## src/rtl/hub75_scan_sequencer.sv

```systemverilog
// HUB75 scan timing master: walks the read-side framebuffer column/row/bit-plane,
// drives panel clk/latch/oe/addr with binary-coded-modulation on-times, and swaps buffers at frame ends.
module hub75_scan_sequencer #(
   parameter int COLUMNS      = 64,
   parameter int ROW_BITS     = 4,
   parameter int BITS_PER_RGB = 2,
   parameter int OE_BASE      = 4
) (
   input  logic                                                   clk,
   input  logic                                                   n_reset,
   input  logic                                                   enable,
   input  logic                                                   swap_req,
   output logic [$clog2(COLUMNS)-1:0]                             rd_col,
   output logic [ROW_BITS-1:0]                                    rd_row,
   output logic [((BITS_PER_RGB > 1) ? $clog2(BITS_PER_RGB) : 1)-1:0] rd_plane,
   output logic                                                   read_buffer,
   output logic                                                   swap_ack,
   output logic                                                   frame_done,
   output logic                                                   hub75_clk,
   output logic                                                   hub75_latch,
   output logic                                                   hub75_oe,
   output logic [ROW_BITS-1:0]                                    hub75_addr
);

   localparam int COL_W     = $clog2(COLUMNS);
   localparam int PLANE_W   = (BITS_PER_RGB > 1) ? $clog2(BITS_PER_RGB) : 1;
   localparam int SHIFT_LEN = 2 * COLUMNS + 1;
   localparam int OE_MAX    = OE_BASE << (BITS_PER_RGB - 1);
   localparam int CNT_MAX   = (SHIFT_LEN > OE_MAX) ? SHIFT_LEN : OE_MAX;
   localparam int CNT_W     = $clog2(CNT_MAX + 1);

   localparam logic [CNT_W-1:0]    SHIFT_LAST = CNT_W'(2 * COLUMNS);
   localparam logic [PLANE_W-1:0]  PLANE_LAST = PLANE_W'(BITS_PER_RGB - 1);
   localparam logic [ROW_BITS-1:0] ROW_LAST   = '1;

   typedef enum logic [2:0] {
      S_IDLE,
      S_SHIFT,
      S_BLANK,
      S_LATCH,
      S_DISPLAY
   } state_t;

   state_t               state_q, state_d;
   logic [CNT_W-1:0]     cnt_q, cnt_d;
   logic [COL_W-1:0]     rd_col_q, rd_col_d;
   logic [ROW_BITS-1:0]  rd_row_q, rd_row_d;
   logic [PLANE_W-1:0]   rd_plane_q, rd_plane_d;
   logic                 read_buffer_q, read_buffer_d;
   logic                 frame_done_q, frame_done_d;
   logic                 hub75_clk_q, hub75_clk_d;
   logic                 hub75_latch_q, hub75_latch_d;
   logic                 hub75_oe_q, hub75_oe_d;
   logic [ROW_BITS-1:0]  hub75_addr_q, hub75_addr_d;
   logic [CNT_W-1:0]     disp_last;

   // Plane p stays lit for OE_BASE << p cycles.
   assign disp_last = (CNT_W'(OE_BASE) << rd_plane_q) - CNT_W'(1);

   always_comb begin
      // NOTE: every signal gets a default first so no path through the case infers a latch.
      state_d       = state_q;
      cnt_d         = cnt_q;
      rd_col_d      = rd_col_q;
      rd_row_d      = rd_row_q;
      rd_plane_d    = rd_plane_q;
      read_buffer_d = read_buffer_q;
      hub75_addr_d  = hub75_addr_q;

      case (state_q)
         S_IDLE: begin
            if (enable) begin
               state_d = S_SHIFT;
               cnt_d   = '0;
            end
         end
         S_SHIFT: begin
            if (cnt_q == SHIFT_LAST) begin
               state_d      = S_BLANK;
               cnt_d        = '0;
               hub75_addr_d = rd_row_q;
            end else begin
               cnt_d = cnt_q + CNT_W'(1);
            end
         end
         S_BLANK: state_d = S_LATCH;
         S_LATCH: begin
            state_d = S_DISPLAY;
            cnt_d   = '0;
         end
         S_DISPLAY: begin
            if (cnt_q == disp_last) begin
               cnt_d   = '0;
               state_d = enable ? S_SHIFT : S_IDLE;
               if (rd_plane_q == PLANE_LAST) begin
                  rd_plane_d = '0;
                  rd_row_d   = rd_row_q + ROW_BITS'(1);
               end else begin
                  rd_plane_d = rd_plane_q + PLANE_W'(1);
               end
            end else begin
               cnt_d = cnt_q + CNT_W'(1);
            end
         end
         default: state_d = S_IDLE;
      endcase

      // Outputs are derived from the next state so each register shows the phase it belongs to.
      if (state_d == S_SHIFT && cnt_d < SHIFT_LAST && !cnt_d[0])
         rd_col_d = cnt_d[COL_W:1];
      hub75_clk_d   = (state_d == S_SHIFT) && !cnt_d[0] && (cnt_d != '0);
      hub75_latch_d = (state_d == S_LATCH);
      hub75_oe_d    = (state_d != S_DISPLAY);
      frame_done_d  = (state_d == S_DISPLAY) && (cnt_d == disp_last) &&
                      (rd_row_q == ROW_LAST) && (rd_plane_q == PLANE_LAST);

      if (frame_done_q && swap_req)
         read_buffer_d = !read_buffer_q;
   end

   // NOTE: sequential state uses non-blocking assignments so all flops update together at the edge.
   always_ff @(posedge clk or negedge n_reset) begin
      if (!n_reset) begin
         state_q       <= S_IDLE;
         cnt_q         <= '0;
         rd_col_q      <= '0;
         rd_row_q      <= '0;
         rd_plane_q    <= '0;
         read_buffer_q <= 1'b0;
         frame_done_q  <= 1'b0;
         hub75_clk_q   <= 1'b0;
         hub75_latch_q <= 1'b0;
         hub75_oe_q    <= 1'b1;
         hub75_addr_q  <= '0;
      end else begin
         state_q       <= state_d;
         cnt_q         <= cnt_d;
         rd_col_q      <= rd_col_d;
         rd_row_q      <= rd_row_d;
         rd_plane_q    <= rd_plane_d;
         read_buffer_q <= read_buffer_d;
         frame_done_q  <= frame_done_d;
         hub75_clk_q   <= hub75_clk_d;
         hub75_latch_q <= hub75_latch_d;
         hub75_oe_q    <= hub75_oe_d;
         hub75_addr_q  <= hub75_addr_d;
      end
   end

   assign rd_col      = rd_col_q;
   assign rd_row      = rd_row_q;
   assign rd_plane    = rd_plane_q;
   assign read_buffer = read_buffer_q;
   assign frame_done  = frame_done_q;
   assign hub75_clk   = hub75_clk_q;
   assign hub75_latch = hub75_latch_q;
   assign hub75_oe    = hub75_oe_q;
   assign hub75_addr  = hub75_addr_q;
   // The ack reflects swap_req in the frame_done cycle itself, matching the edge that toggles read_buffer.
   assign swap_ack    = frame_done_q & swap_req;

endmodule

```

## config.mk

```make
export PLATFORM = asap7
export DESIGN_NAME = hub75_scan_sequencer
export DESIGN_NICKNAME = d
export VERILOG_FILES = /design/src/rtl/hub75_scan_sequencer.sv
export SDC_FILE = /design/constraint.sdc
export NUM_CORES = 1
export LEC_CHECK = 0
export ABC_AREA = 1
export BUFFER_PORTS_ARGS = -buffer_cell BUFx4_ASAP7_75t_R
export CAP_MARGIN = 15
export CORE_MARGIN = 1
export CORE_UTILIZATION = 39
export CORNER = TC
export DETAILED_ROUTE_END_ITERATION = 10
export SLEW_MARGIN = 15
export SYNTH_ARGS = -nofsm -noshare
export SYNTH_HDL_FRONTEND = slang
export SYNTH_SLANG_ARGS = --single-unit
```

## constraint.sdc

```tcl
# times in ps, capacitances in fF
create_clock -name clk -period 390 [get_ports clk]
set_clock_uncertainty 5 [all_clocks]
set_input_delay 58.5 -clock clk [delete_from_list [all_inputs] [get_ports clk]]
set_output_delay 58.5 -clock clk [all_outputs]
set_load 2 [all_outputs]
```

==> results of run 1 <==
registers in the layout, indices dropped and copies added, names as in the netlist:
register and cells:
cnt_q 8, frame_done 1, hub75_addr 4, hub75_clk 1, hub75_latch 1, hub75_oe 1
rd_col 6, rd_plane 1, rd_row 4, read_buffer 1, state_q 3
cell families (layout without fill, tap and decap cells):
| logic type | count (synthesis) | count (layout) |
|---|---|---|
| XOR/XNOR | 10 | 10 |
| AO/OA/AOI/OAI | 39 | 39 |
| AND/OR/NAND/NOR | 83 | 83 |
| flip-flops | 31 | 31 |
| buffers and inverters | 50 | 79 |
| other | 1 | 31 |
per-layer routing:
layer / up-vias / global-route usage / wire length, um
M6: 0 / 0 / 0
M5: 0 / 0.01688 / 15
M1: 737 / - / -
M4: 19 / 0.01731 / 29
M7: - / 0 / 0
M2: 1016 / 0.1344 / 215
M3: 78 / 0.1072 / 222
layout by cell type, fill, tap and decap left out, types with 2 or more instances in the layout:
master and count:
INVx1 39, DFFASRHQNx1 31, TIEHIx1 31, NAND2x1 24, BUFx4 24, NOR2x1 19
OAI21x1 17, AOI21x1 11, NAND3x1 10, NAND2x2 9, XOR2x2 9, AO21x1 9
INVx2 6, AND2x2 6, BUFx2 5, OR3x1 4, AND3x1 4, NOR2x2 3
BUFx8 2
how the worst max path moves through the flow:
| stage | start | end | slack (ps) |
|---|---|---|---|
| CTS | state_q[1] | frame_done | 47 |
| global placement | cnt_q[4] | rd_col[2] | 51 |
| finish | state_q[1] | frame_done | 48 |
| floorplan | state_q[1] | hub75_clk | 83 |
| global route | state_q[1] | frame_done | 32 |
| detailed placement | cnt_q[4] | rd_col[3] | 51 |
cells in the mapped netlist, types with 6 or more instances:
| cell type | count |
|---|---|
| AND2x2 | 6 |
| AO21x1 | 9 |
| AOI21x1 | 11 |
| DFFASRHQNx1 | 31 |
| INVx1 | 39 |
| INVx2 | 6 |
| NAND2x1 | 24 |
| NAND2x2 | 9 |
| NAND3x1 | 10 |
| NOR2x1 | 19 |
| OAI21x1 | 17 |
| XOR2x2 | 9 |
worst register-to-register path, stage delays in order (launching register included):
cell         delay (ps)
DFFASRHQNx1          87
NAND2x2              38
NOR2x2               19
NAND2x1              25
NAND2x1              27
AND2x2               29
AOI21x1              12
BUFx3                33
AND2x2               31
NAND2x1               9
NOR2x1               10
power by group through the flow:
stage	Clock, W	Sequential, W	Combinational, W
4_1_cts	0.0000667	0.000140	0.000297
6_report	0.0000647	0.000140	0.000294
3_5_place_dp	0	0.000143	0.000296
5_1_grt	0.0000692	0.000142	0.000310
3_3_place_gp	0	0.000143	0.000295
2_1_floorplan	0	0.000133	0.000266
through the flow:
stage / area (um2) / worst slack [ps] / power (W) / std cells
after global placement: 34.42 / 50.90 / 0.0004382 / 327
after global routing: 35.23 / 31.56 / 0.0005215 / 335
final: 35.23 / 48.03 / 0.0004993 / 335
after CTS: 35.23 / 46.82 / 0.0005043 / 335
after floorplan: 30.53 / 82.72 / 0.0003999 / 244
after detailed placement: 34.42 / 50.85 / 0.0004389 / 327
area by class of cell:
class / instances / area (um2)
flip-flops and latches: 31 / 11.75
well taps: 62 / 1.808
tie cells: 31 / 1.356
clock buffers: 7 / 0.7144
multi-input cells: 132 / 14.81
clock inverters: 1 / 0.08748
repair buffers: 25 / 2.537
inverters: 46 / 2.158
fillers: 385 / 36.64
==> summary.md, run 1 <==
| Metric | Value |
|---|---|
| Status | completed |
| Psw | between 0.0002 and 0.0003 W |
| Chip Height | 10.66 um |
| Placeable Area | just over 70 um2 |
| Slowest-stage cell, CP | DFFASRHQNx1 |
| Worst Path Max Fanout | 9 |
| Relative slew slack | 0.7283 |
| Setup TNS | 0 ps |
| GP Congestion | 0.5677 |
| Synthesized cell area | 29.22 um2 |
| Syn avg cell area | between 0.1 and 0.15 um2 |
| Rows | 31 |
| Die area | 113.5 um2 |
| PwrDens | 14,180 mW/mm2 |
| Worst path buffer plus inverter count | 1 |
| CP peak stage delay | 87 ps |
| Critical Path AT | 370 ps |
| Clock-pin slew on the worst setup and hold paths | 33 ps |
| YS warnings | 1 |
| Yosys cell types | 27 |
| Port bufs | 24 |
| Die W | 10.66 um |
| Overflow after GRT | 0 |
| Routed vias | between 1,500 and 2,000 |
| Unrepaired setup endpoints after global routing | false |
| Critical Path RT | 418 ps |
| Cts bufs inserted | 5 |
| LEAKAGE | 25.40 nW |
| Xor-xnor portion of the synthesized cell area | 0.05489 |
| Area grow syn2layout | 20.56% |
| Synth top area share | 0.4022 |
| Min-Delay Path Class | primary input to asynchronous set/reset pin |
| Compound-cell area share of the yosys netlist | 0.1497 |
| Simple-Gate Fraction of Synth Area | 0.3024 |
| Starting Density | 0.4066 |
| Routed len/inst | 1.442 um |
| Worst-Skew Late Latency | 51 ps |
| Reg2reg path depth | 10 |
| Top delay family on crit path | simple AND/OR/NAND/NOR gates |
| Final worst-path cycle share | 0.8769 |
| Total Wirelength | 483 um |
| First-pass DRT Iterations | 3 |
| I/O Pins | 25 |
| Setup violators final | 0 |
| CP most frequent cell | NAND2x1 |
| Sequential area share after synthesis | 0.4022 |
| Hold_ws | around 9.0 ps |
| Synth Register Bits | 31 |
| Htree depth | 2 |
| Fin util | 0.4902 |
| All-Layer GR Usage | 0.05641 |
| FF-to-FF Start | state_q[1] |
| Period minus WS final | 342.0 ps |
| Critical path cell sequence | NAND2x2, NOR2x2, NAND2x1, NAND2x1, AND2x2, AOI21x1, BUFx3, AND2x2, NAND2x1, NOR2x1 |
| Flop pwr share | 0.281 |
| Slew Limit Fails | 0 |
| Worst R2R Setup Slack | between 40 and 50 ps |
| Fin. Hold Viols | 0 |
| Post-layout nets | 276 |
| CTS tree | built |
| Fraction of registers with async set/reset | 1.000 |
| Antenna cell count | 0 |
| Share of cells above drive strength 1 | 0.2564 |
| First-pass GRT wire length | 811 um |
| Main synth FF type | DFFASRHQNx1 |
| Hold buffer count at CTS | 0 |
| Crit. End Element | flip-flop |
| Largest family of logic cells by synthesized area | simple AND/OR/NAND/NOR gates |
| Logic pwr share | 0.589 |
| Fmax | between 2000 and 3000 MHz |
| Maximum vdd drop | around 3.4 mV |
| Post-CTS sizing | 0 |
| Biggest area consumer among synthesized cells | DFFASRHQNx1 |
| Worst flop-to-flop path endpoint | frame_done |
| Slew of the pin with the lowest slew margin | roughly 87 ps |
| Cells after synthesis | 214 |
| CTS root buf | BUFx2 |
| Internal power | 0.0002492 W |
| WP depth | 10 |
| WS Path Type | flip-flop to flip-flop |
| Post-DRT Antenna Nets | 0 |
| HPWL after DPL | 386.5 um |
| Dominant cells by area after synthesis | DFFASRHQNx1, NAND2x1, OAI21x1, INVx1, NOR2x1 |
| Clk buf depth | 2 |
| DR iter-0 viols | 54 |
| Pin count of the biggest net entering global routing | 32 |
| Number of global-route vias before repair | between 1,500 and 2,000 |
| Sw frac | 0.5009 |
| Adder-Cell Fraction of Synth Area | 0 |
| Clock power frac | 0.130 |
| Sink Count | 31 |
| Kind of launch point of the worst setup path | flip-flop |
| Post-CTS Setup Repair Bufs | 0 |
| DRC Markers | 0 |
| MaxCap Viol Count | 0 |
| Vias/cell | 5.522 |
No activity file was read; power rests on OpenSTA's default activity.
==> run 2, diff against run 1 <==
CORE_MARGIN = not set   (was 1)
CORE_UTILIZATION = 45   (was 39)
PLACE_DENSITY = 0.68   (was not set)
==> run 2 against run 1 <==
  * Worst hold slack improved by 0.96 ps
  * Utilization up 7.1 points
  * First-iteration DRC count fell by 17%
  * Non-clock buffer count grew 1
  * Total power rose by 0.19%
  * Largest power group unchanged
==> summary.md, run 2 (same netlist as run 1, synthesis figures left out) <==
| Metric | Value |
|---|---|
| Slew of the pin with the lowest slew margin | 87.34 ps (was 86.94 ps) |
| Placed instance area | 34.39 um2 (was 34.42 um2) |
| DRC Markers | 0 (unchanged) |
| Critical Path RT | 418 ps (about the same) |
| Vias/cell | 5.622 (was 5.522) |
| Critical path cell sequence | NAND2x2, NAND2x2, NAND2x1, AND2x2, AOI21x1, BUFx3, INVx5, OAI21x1, NAND2x1 (was NAND2x2, NOR2x2, NAND2x1, NAND2x1, AND2x2, AOI21x1, BUFx3, AND2x2, NAND2x1, NOR2x1) |
| Starting Density | 0.4669 (was 0.4066) |
| Worst-Skew Late Latency | 50 ps (was 51 ps) |
| Slew Limit Fails | 0 (unchanged) |
| CTS root buf | BUFx2 (unchanged) |
| Fillers | 347 (was 385) |
| Top delay family on crit path | simple AND/OR/NAND/NOR gates (unchanged) |
| Most common cell after layout, fill and taps aside | INVx1 (unchanged) |
| Sink Count | 31 (unchanged) |
| Share of cells above drive strength 1 | 0.2564 (unchanged) |
| Max reg flops | 8 (unchanged) |
| Post-DRT Antenna Nets | 0 (unchanged) |
| First-pass DRT Iterations | 3 (unchanged) |
| Die area | 101.1 um2 (was 113.5 um2) |
| I/O Pins | 25 (unchanged) |
| CP peak stage delay | 85 ps (was 87 ps) |
| Post-layout nets | 277 (was 276) |
| Die W | 10.06 um (was 10.66 um) |
| Final worst-path cycle share | 0.8649 (was 0.8769) |
| Htree depth | 2 (unchanged) |
| Crit. End Element | flip-flop (unchanged) |
| Routed vias | 1,861 (was 1,850) |
| Worst path buffer plus inverter count | 2 (was 1) |
| Commonest cells after routing, fill and taps aside | INVx1, DFFASRHQNx1, TIEHIx1 (unchanged) |
| Chip Height | 10.06 um (was 10.66 um) |
| Worst Setup SP | state_q[1] (unchanged) |
| Fmax | 2964 MHz (was 2924 MHz) |
| All-Layer GR Usage | 0.06351 (was 0.05641) |
| Rows | 29 (was 31) |
| Antenna cell count | 0 (unchanged) |
| Area grow syn2layout | 20.26% (was 20.56%) |
| Total Wirelength | 474 um (was 483 um) |
| Post-CTS sizing | 0 (unchanged) |
| Number of global-route vias before repair | 1,760 (was 1,708) |
| Post-route cell area | 35.14 um2 (was 35.23 um2) |
| Relative slew slack | 0.7270 (was 0.7283) |
| Clock-pin slew on the worst setup and hold paths | 30 ps (was 33 ps) |
| Overall power | 0.0005003 W (was 0.0004993 W) |
| Period minus WS final | 337.3 ps (was 342.0 ps) |
| FF-to-FF Start | state_q[1] (unchanged) |
| Clk buf depth | 2 (unchanged) |
| Fin. Hold Viols | 0 (unchanged) |
| Setup violators final | 0 (unchanged) |
| PwrDens | 14,240 mW/mm2 (was 14,180 mW/mm2) |
| Pin count of the biggest net entering global routing | 32 (unchanged) |
| Maximum vdd drop | 4.021 mV (was 3.407 mV) |
| DR iter-0 viols | 45 (was 54) |
| Placeable Area | 62.58 um2 (was 71.86 um2) |
| Hold buffer count at CTS | 0 (unchanged) |
| Final Worst Setup Slack | 52.67 ps (was 48.03 ps) |
| Min-Delay Path Class | primary input to asynchronous set/reset pin (unchanged) |
| Status | completed (unchanged) |
| HPWL after DPL | 378.7 um (was 386.5 um) |
| LEAKAGE | 25.47 nW (was 25.40 nW) |
| Unrepaired setup endpoints after global routing | false (unchanged) |
| Kind of launch point of the worst setup path | flip-flop (unchanged) |
| Slowest-stage cell, CP | DFFASRHQNx1 (unchanged) |
| MaxCap Viol Count | 0 (unchanged) |
| Port bufs | 24 (unchanged) |
| Top reg by flops | cnt_q (unchanged) |
| Final Instance Count excl. Fillers | 331 (was 335) |
| Worst Path Max Fanout | 10 (was 9) |
| Critical Path AT | 365 ps (was 370 ps) |
| Dpl ws | 54.50 ps (was 50.85 ps) |
| Dpl cells | 324 (was 327) |
| Post-CTS Setup Repair Bufs | 0 (unchanged) |
| Routed len/inst | 1.432 um (was 1.442 um) |
| Setup TNS | 0 ps (unchanged) |
| WS Path Type | flip-flop to flip-flop (unchanged) |
| First-pass GRT wire length | 806 um (was 811 um) |
| Cts bufs inserted | 5 (unchanged) |
| GP Congestion | 0.5402 (was 0.5677) |
| Overflow after GRT | 0 (unchanged) |
| CTS tree | built (unchanged) |
==> run 2: cell type report <==
| class | count | area, um2 | area share |
|---|---|---|---|
| Inverter | 46 | 2.158 | 0.06141 |
| Tap cell | 58 | 1.691 | 0.04813 |
| Sequential cell | 31 | 11.75 | 0.3344 |
| Timing Repair Buffer | 26 | 2.624 | 0.07469 |
| Clock buffer | 7 | 0.7436 | 0.02116 |
| Tie cell | 31 | 1.356 | 0.03859 |
| Multi-Input combinational cell | 132 | 14.81 | 0.4216 |
==> run 2: worst paths after layout <==
path | endpoint | slack, ps | cells past startpoint
max reg2reg | rd_col[0] | 53 | 9
min reg2reg | rd_col[4] | 61 | 3
min in group clk | read_buffer | 51 | 3
max in group asynchronous | hub75_oe | 317 | 1
min | rd_col[3] | 10 | 1
max | rd_col[0] | 53 | 9
==> run 2: metal layers <==
| layer | track usage | part of all wire | up-vias | routed length (um) |
|---|---|---|---|---|
| M2 | 0.1473 | 0.41 | 1028 | 195 |
| M5 | 0.02240 | 0.034 | 0 | 16 |
| M1 | - | - | 738 | - |
| M6 | 0 | 0 | 0 | 0 |
| M7 | 0 | 0 | - | 0 |
| M4 | 0.01865 | 0.070 | 22 | 33 |
| M3 | 0.1226 | 0.48 | 73 | 229 |
==> run 2: stage by stage <==
stage | util | hold WS (ps)
final | 0.5615 | 10.00
after global routing | 0.5615 | 7.172
after CTS | 0.5615 | 8.740
after detailed placement | 0.5496 | 62.21
after global placement | 0.5496 | 61.75
after floorplan | - | 26.83
==> run 2: power breakdown <==
group / internal (W) / switching (W) / total [W]
Sequential: 0.000110 / 0.0000280 / 0.000138
Combinational: 0.000110 / 0.000189 / 0.000300
Clock: 0.0000323 / 0.0000309 / 0.0000632
==> run 3, diff against run 2 <==
RECOVER_POWER = 50   (was not set)
==> run 3 against run 2 <==
  * Global-route usage unchanged
  * Setup slack about the same
  * Sequential share of layout area is essentially flat
  * Total power barely moved
  * Critical endpoint unchanged
==> summary.md, run 3 (same netlist as run 1, synthesis figures left out) <==
| Metric | Value |
|---|---|
| Status | completed (unchanged) |
| Relative slew slack | 0.5584 (was 0.7270) |
| Die W | 10.06 um (unchanged) |
| Sink Count | 31 (unchanged) |
| Placed instance area | 34.39 um2 (unchanged) |
| Min-Delay Path Class | primary input to asynchronous set/reset pin (unchanged) |
| Setup violators final | 0 (unchanged) |
| Clock power frac | 0.126 (about the same) |
| Setup TNS | 0 ps (unchanged) |
| CTS tree | built (unchanged) |
| First-pass GRT wire length | 806 um (unchanged) |
| Final Worst Setup Slack | 52.67 ps (about the same) |
| Commonest cells after routing, fill and taps aside | INVx1, DFFASRHQNx1, TIEHIx1 (unchanged) |
| Worst path buffer plus inverter count | 2 (unchanged) |
| Vias/cell | 5.622 (unchanged) |
| I/O Pins | 25 (unchanged) |
| CTS root buf | BUFx2 (unchanged) |
| Post-CTS sizing | 0 (unchanged) |
| PwrDens | 14,250 mW/mm2 (was 14,240 mW/mm2) |
| Post-DRT Antenna Nets | 0 (unchanged) |
| Top delay family on crit path | simple AND/OR/NAND/NOR gates (unchanged) |
| Placeable Area | 62.58 um2 (unchanged) |
| Antenna cell count | 0 (unchanged) |
| Sw frac | 0.4964 (was 0.4963) |
| All-Layer GR Usage | 0.06351 (unchanged) |
| Clk buf depth | 2 (unchanged) |
| Pin count of the biggest net entering global routing | 32 (unchanged) |
| Psw | 0.0002483 W (about the same) |
| Post-route cell area | 35.11 um2 (was 35.14 um2) |
| Post-layout nets | 277 (unchanged) |
| Fmax | 2964 MHz (about the same) |
| Post-CTS Setup Repair Bufs | 0 (unchanged) |
| Period minus WS final | 337.3 ps (about the same) |
| MaxCap Viol Count | 0 (unchanged) |
| Routed len/inst | 1.432 um (unchanged) |
| Chip Height | 10.06 um (unchanged) |
| Slew Limit Fails | 0 (unchanged) |
| Hold buffer count at CTS | 0 (unchanged) |
| DR iter-0 viols | 45 (unchanged) |
| Routed vias | 1,861 (unchanged) |
| Share of cells above drive strength 1 | 0.2564 (unchanged) |
| Dpl ws | 54.50 ps (unchanged) |
| Htree depth | 2 (unchanged) |
| Cts bufs inserted | 5 (unchanged) |
| Max reg flops | 8 (unchanged) |
| Worst Path Max Fanout | 10 (unchanged) |
| First-pass DRT Iterations | 3 (unchanged) |
| Dpl cells | 324 (unchanged) |
| Fin. Hold Viols | 0 (unchanged) |
| Area grow syn2layout | 20.16% (was 20.26%) |
| Final worst-path cycle share | 0.8650 (was 0.8649) |
| DRC Markers | 0 (unchanged) |
| Number of global-route vias before repair | 1,760 (unchanged) |
| HPWL after DPL | 378.7 um (unchanged) |
| Flop pwr share | 0.275 (about the same) |
| Overflow after GRT | 0 (unchanged) |
| Slowest-stage cell, CP | DFFASRHQNx1 (unchanged) |
| Total Wirelength | 474 um (unchanged) |
| Crit. End Element | flip-flop (unchanged) |
| Critical path cell sequence | NAND2x2, NAND2x2, NAND2x1, AND2x2, AOI21x1, BUFx3, INVx5, OAI21x1, NAND2x1 (unchanged) |
| Critical Path RT | 418 ps (about the same) |
| CP peak stage delay | 85 ps (about the same) |
| Fin util | 0.5610 (was 0.5615) |
| Internal power | 0.0002519 W (was 0.0002520 W) |
| Most common cell after layout, fill and taps aside | INVx1 (unchanged) |
| Worst-Skew Late Latency | 50 ps (about the same) |
| Slew of the pin with the lowest slew margin | 141.3 ps (was 87.34 ps) |
| WS Path Type | flip-flop to flip-flop (unchanged) |
| Port bufs | 24 (unchanged) |
| Rows | 29 (unchanged) |
| Final Instance Count excl. Fillers | 331 (unchanged) |
| Logic pwr share | 0.599 (about the same) |
| Critical Path AT | 365 ps (about the same) |
| Top reg by flops | cnt_q (unchanged) |
| Die area | 101.1 um2 (unchanged) |
| LEAKAGE | 25.42 nW (was 25.47 nW) |
| GP Congestion | 0.5402 (unchanged) |
| Unrepaired setup endpoints after global routing | false (unchanged) |
| Starting Density | 0.4669 (unchanged) |
| Kind of launch point of the worst setup path | flip-flop (unchanged) |
| Clock-pin slew on the worst setup and hold paths | 30 ps (about the same) |
| Maximum vdd drop | 4.021 mV (about the same) |
==> run 3: cell types whose count changed in the layout (fill, tap and decap cells not counted) <==
cell / delta
BUFx2: +1
BUFx4: -1
==> run 3: routing by layer <==
layer | global-route usage | vias to the layer above | routed length (um)
M1 | - | 738 | -
M2 | 0.1473 | 1028 | 195
M3 | 0.1226 | 73 | 229
M4 | 0.01865 | 22 | 33
M5 | 0.02240 | 0 | 16
M6 | 0 | 0 | 0
M7 | 0 | - | 0
==> run 3: power by group through the flow <==
stage / registers (W) / clock network, W / logic [W]
global placement: 0.000140 / 0 / 0.000300
floorplan: 0.000133 / 0 / 0.000266
finish: 0.000138 / 0.0000632 / 0.000299
CTS: 0.000138 / 0.0000649 / 0.000302
global route: 0.000139 / 0.0000675 / 0.000317
detailed placement: 0.000140 / 0 / 0.000300
==> run 3: area by class of cell <==
class	instances	area, um2
clock buffer	7	0.7436
fill	348	27.47
inverter	46	2.158
multi-input combinational	132	14.81
sequential	31	11.75
tap	58	1.691
tie	31	1.356
timing repair buffer	26	2.595
==> run 3: worst register-to-register path, stage by stage, from the launching register on <==
cell         delay [ps]
DFFASRHQNx1          85
NAND2x2              38
NAND2x2              29
NAND2x1              40
AND2x2               30
AOI21x1              10
BUFx3                33
INVx5                20
OAI21x1              13
NAND2x1              17
==> run 3: final timing paths <==
kind	slack [ps]	to	from	cells past startpoint
worst max-delay path	53	rd_col[0]	state_q[1]	9
worst min register to register	61	rd_col[4]	rd_col[4]	3
min in group clk	51	read_buffer	swap_req	3
worst min-delay path	22	rd_col[3]	n_reset	1
max in group asynchronous	286	hub75_oe	n_reset	1
worst max register to register	53	rd_col[0]	state_q[1]	9
==> run 3: through the flow <==
step           hold WS, ps  total power (W)
2_1_floorplan        26.83        0.0003999
3_3_place_gp         61.75        0.0004399
3_5_place_dp         62.21        0.0004407
4_1_cts              8.740        0.0005040
5_1_grt              20.56        0.0005238
6_report             21.72        0.0005002
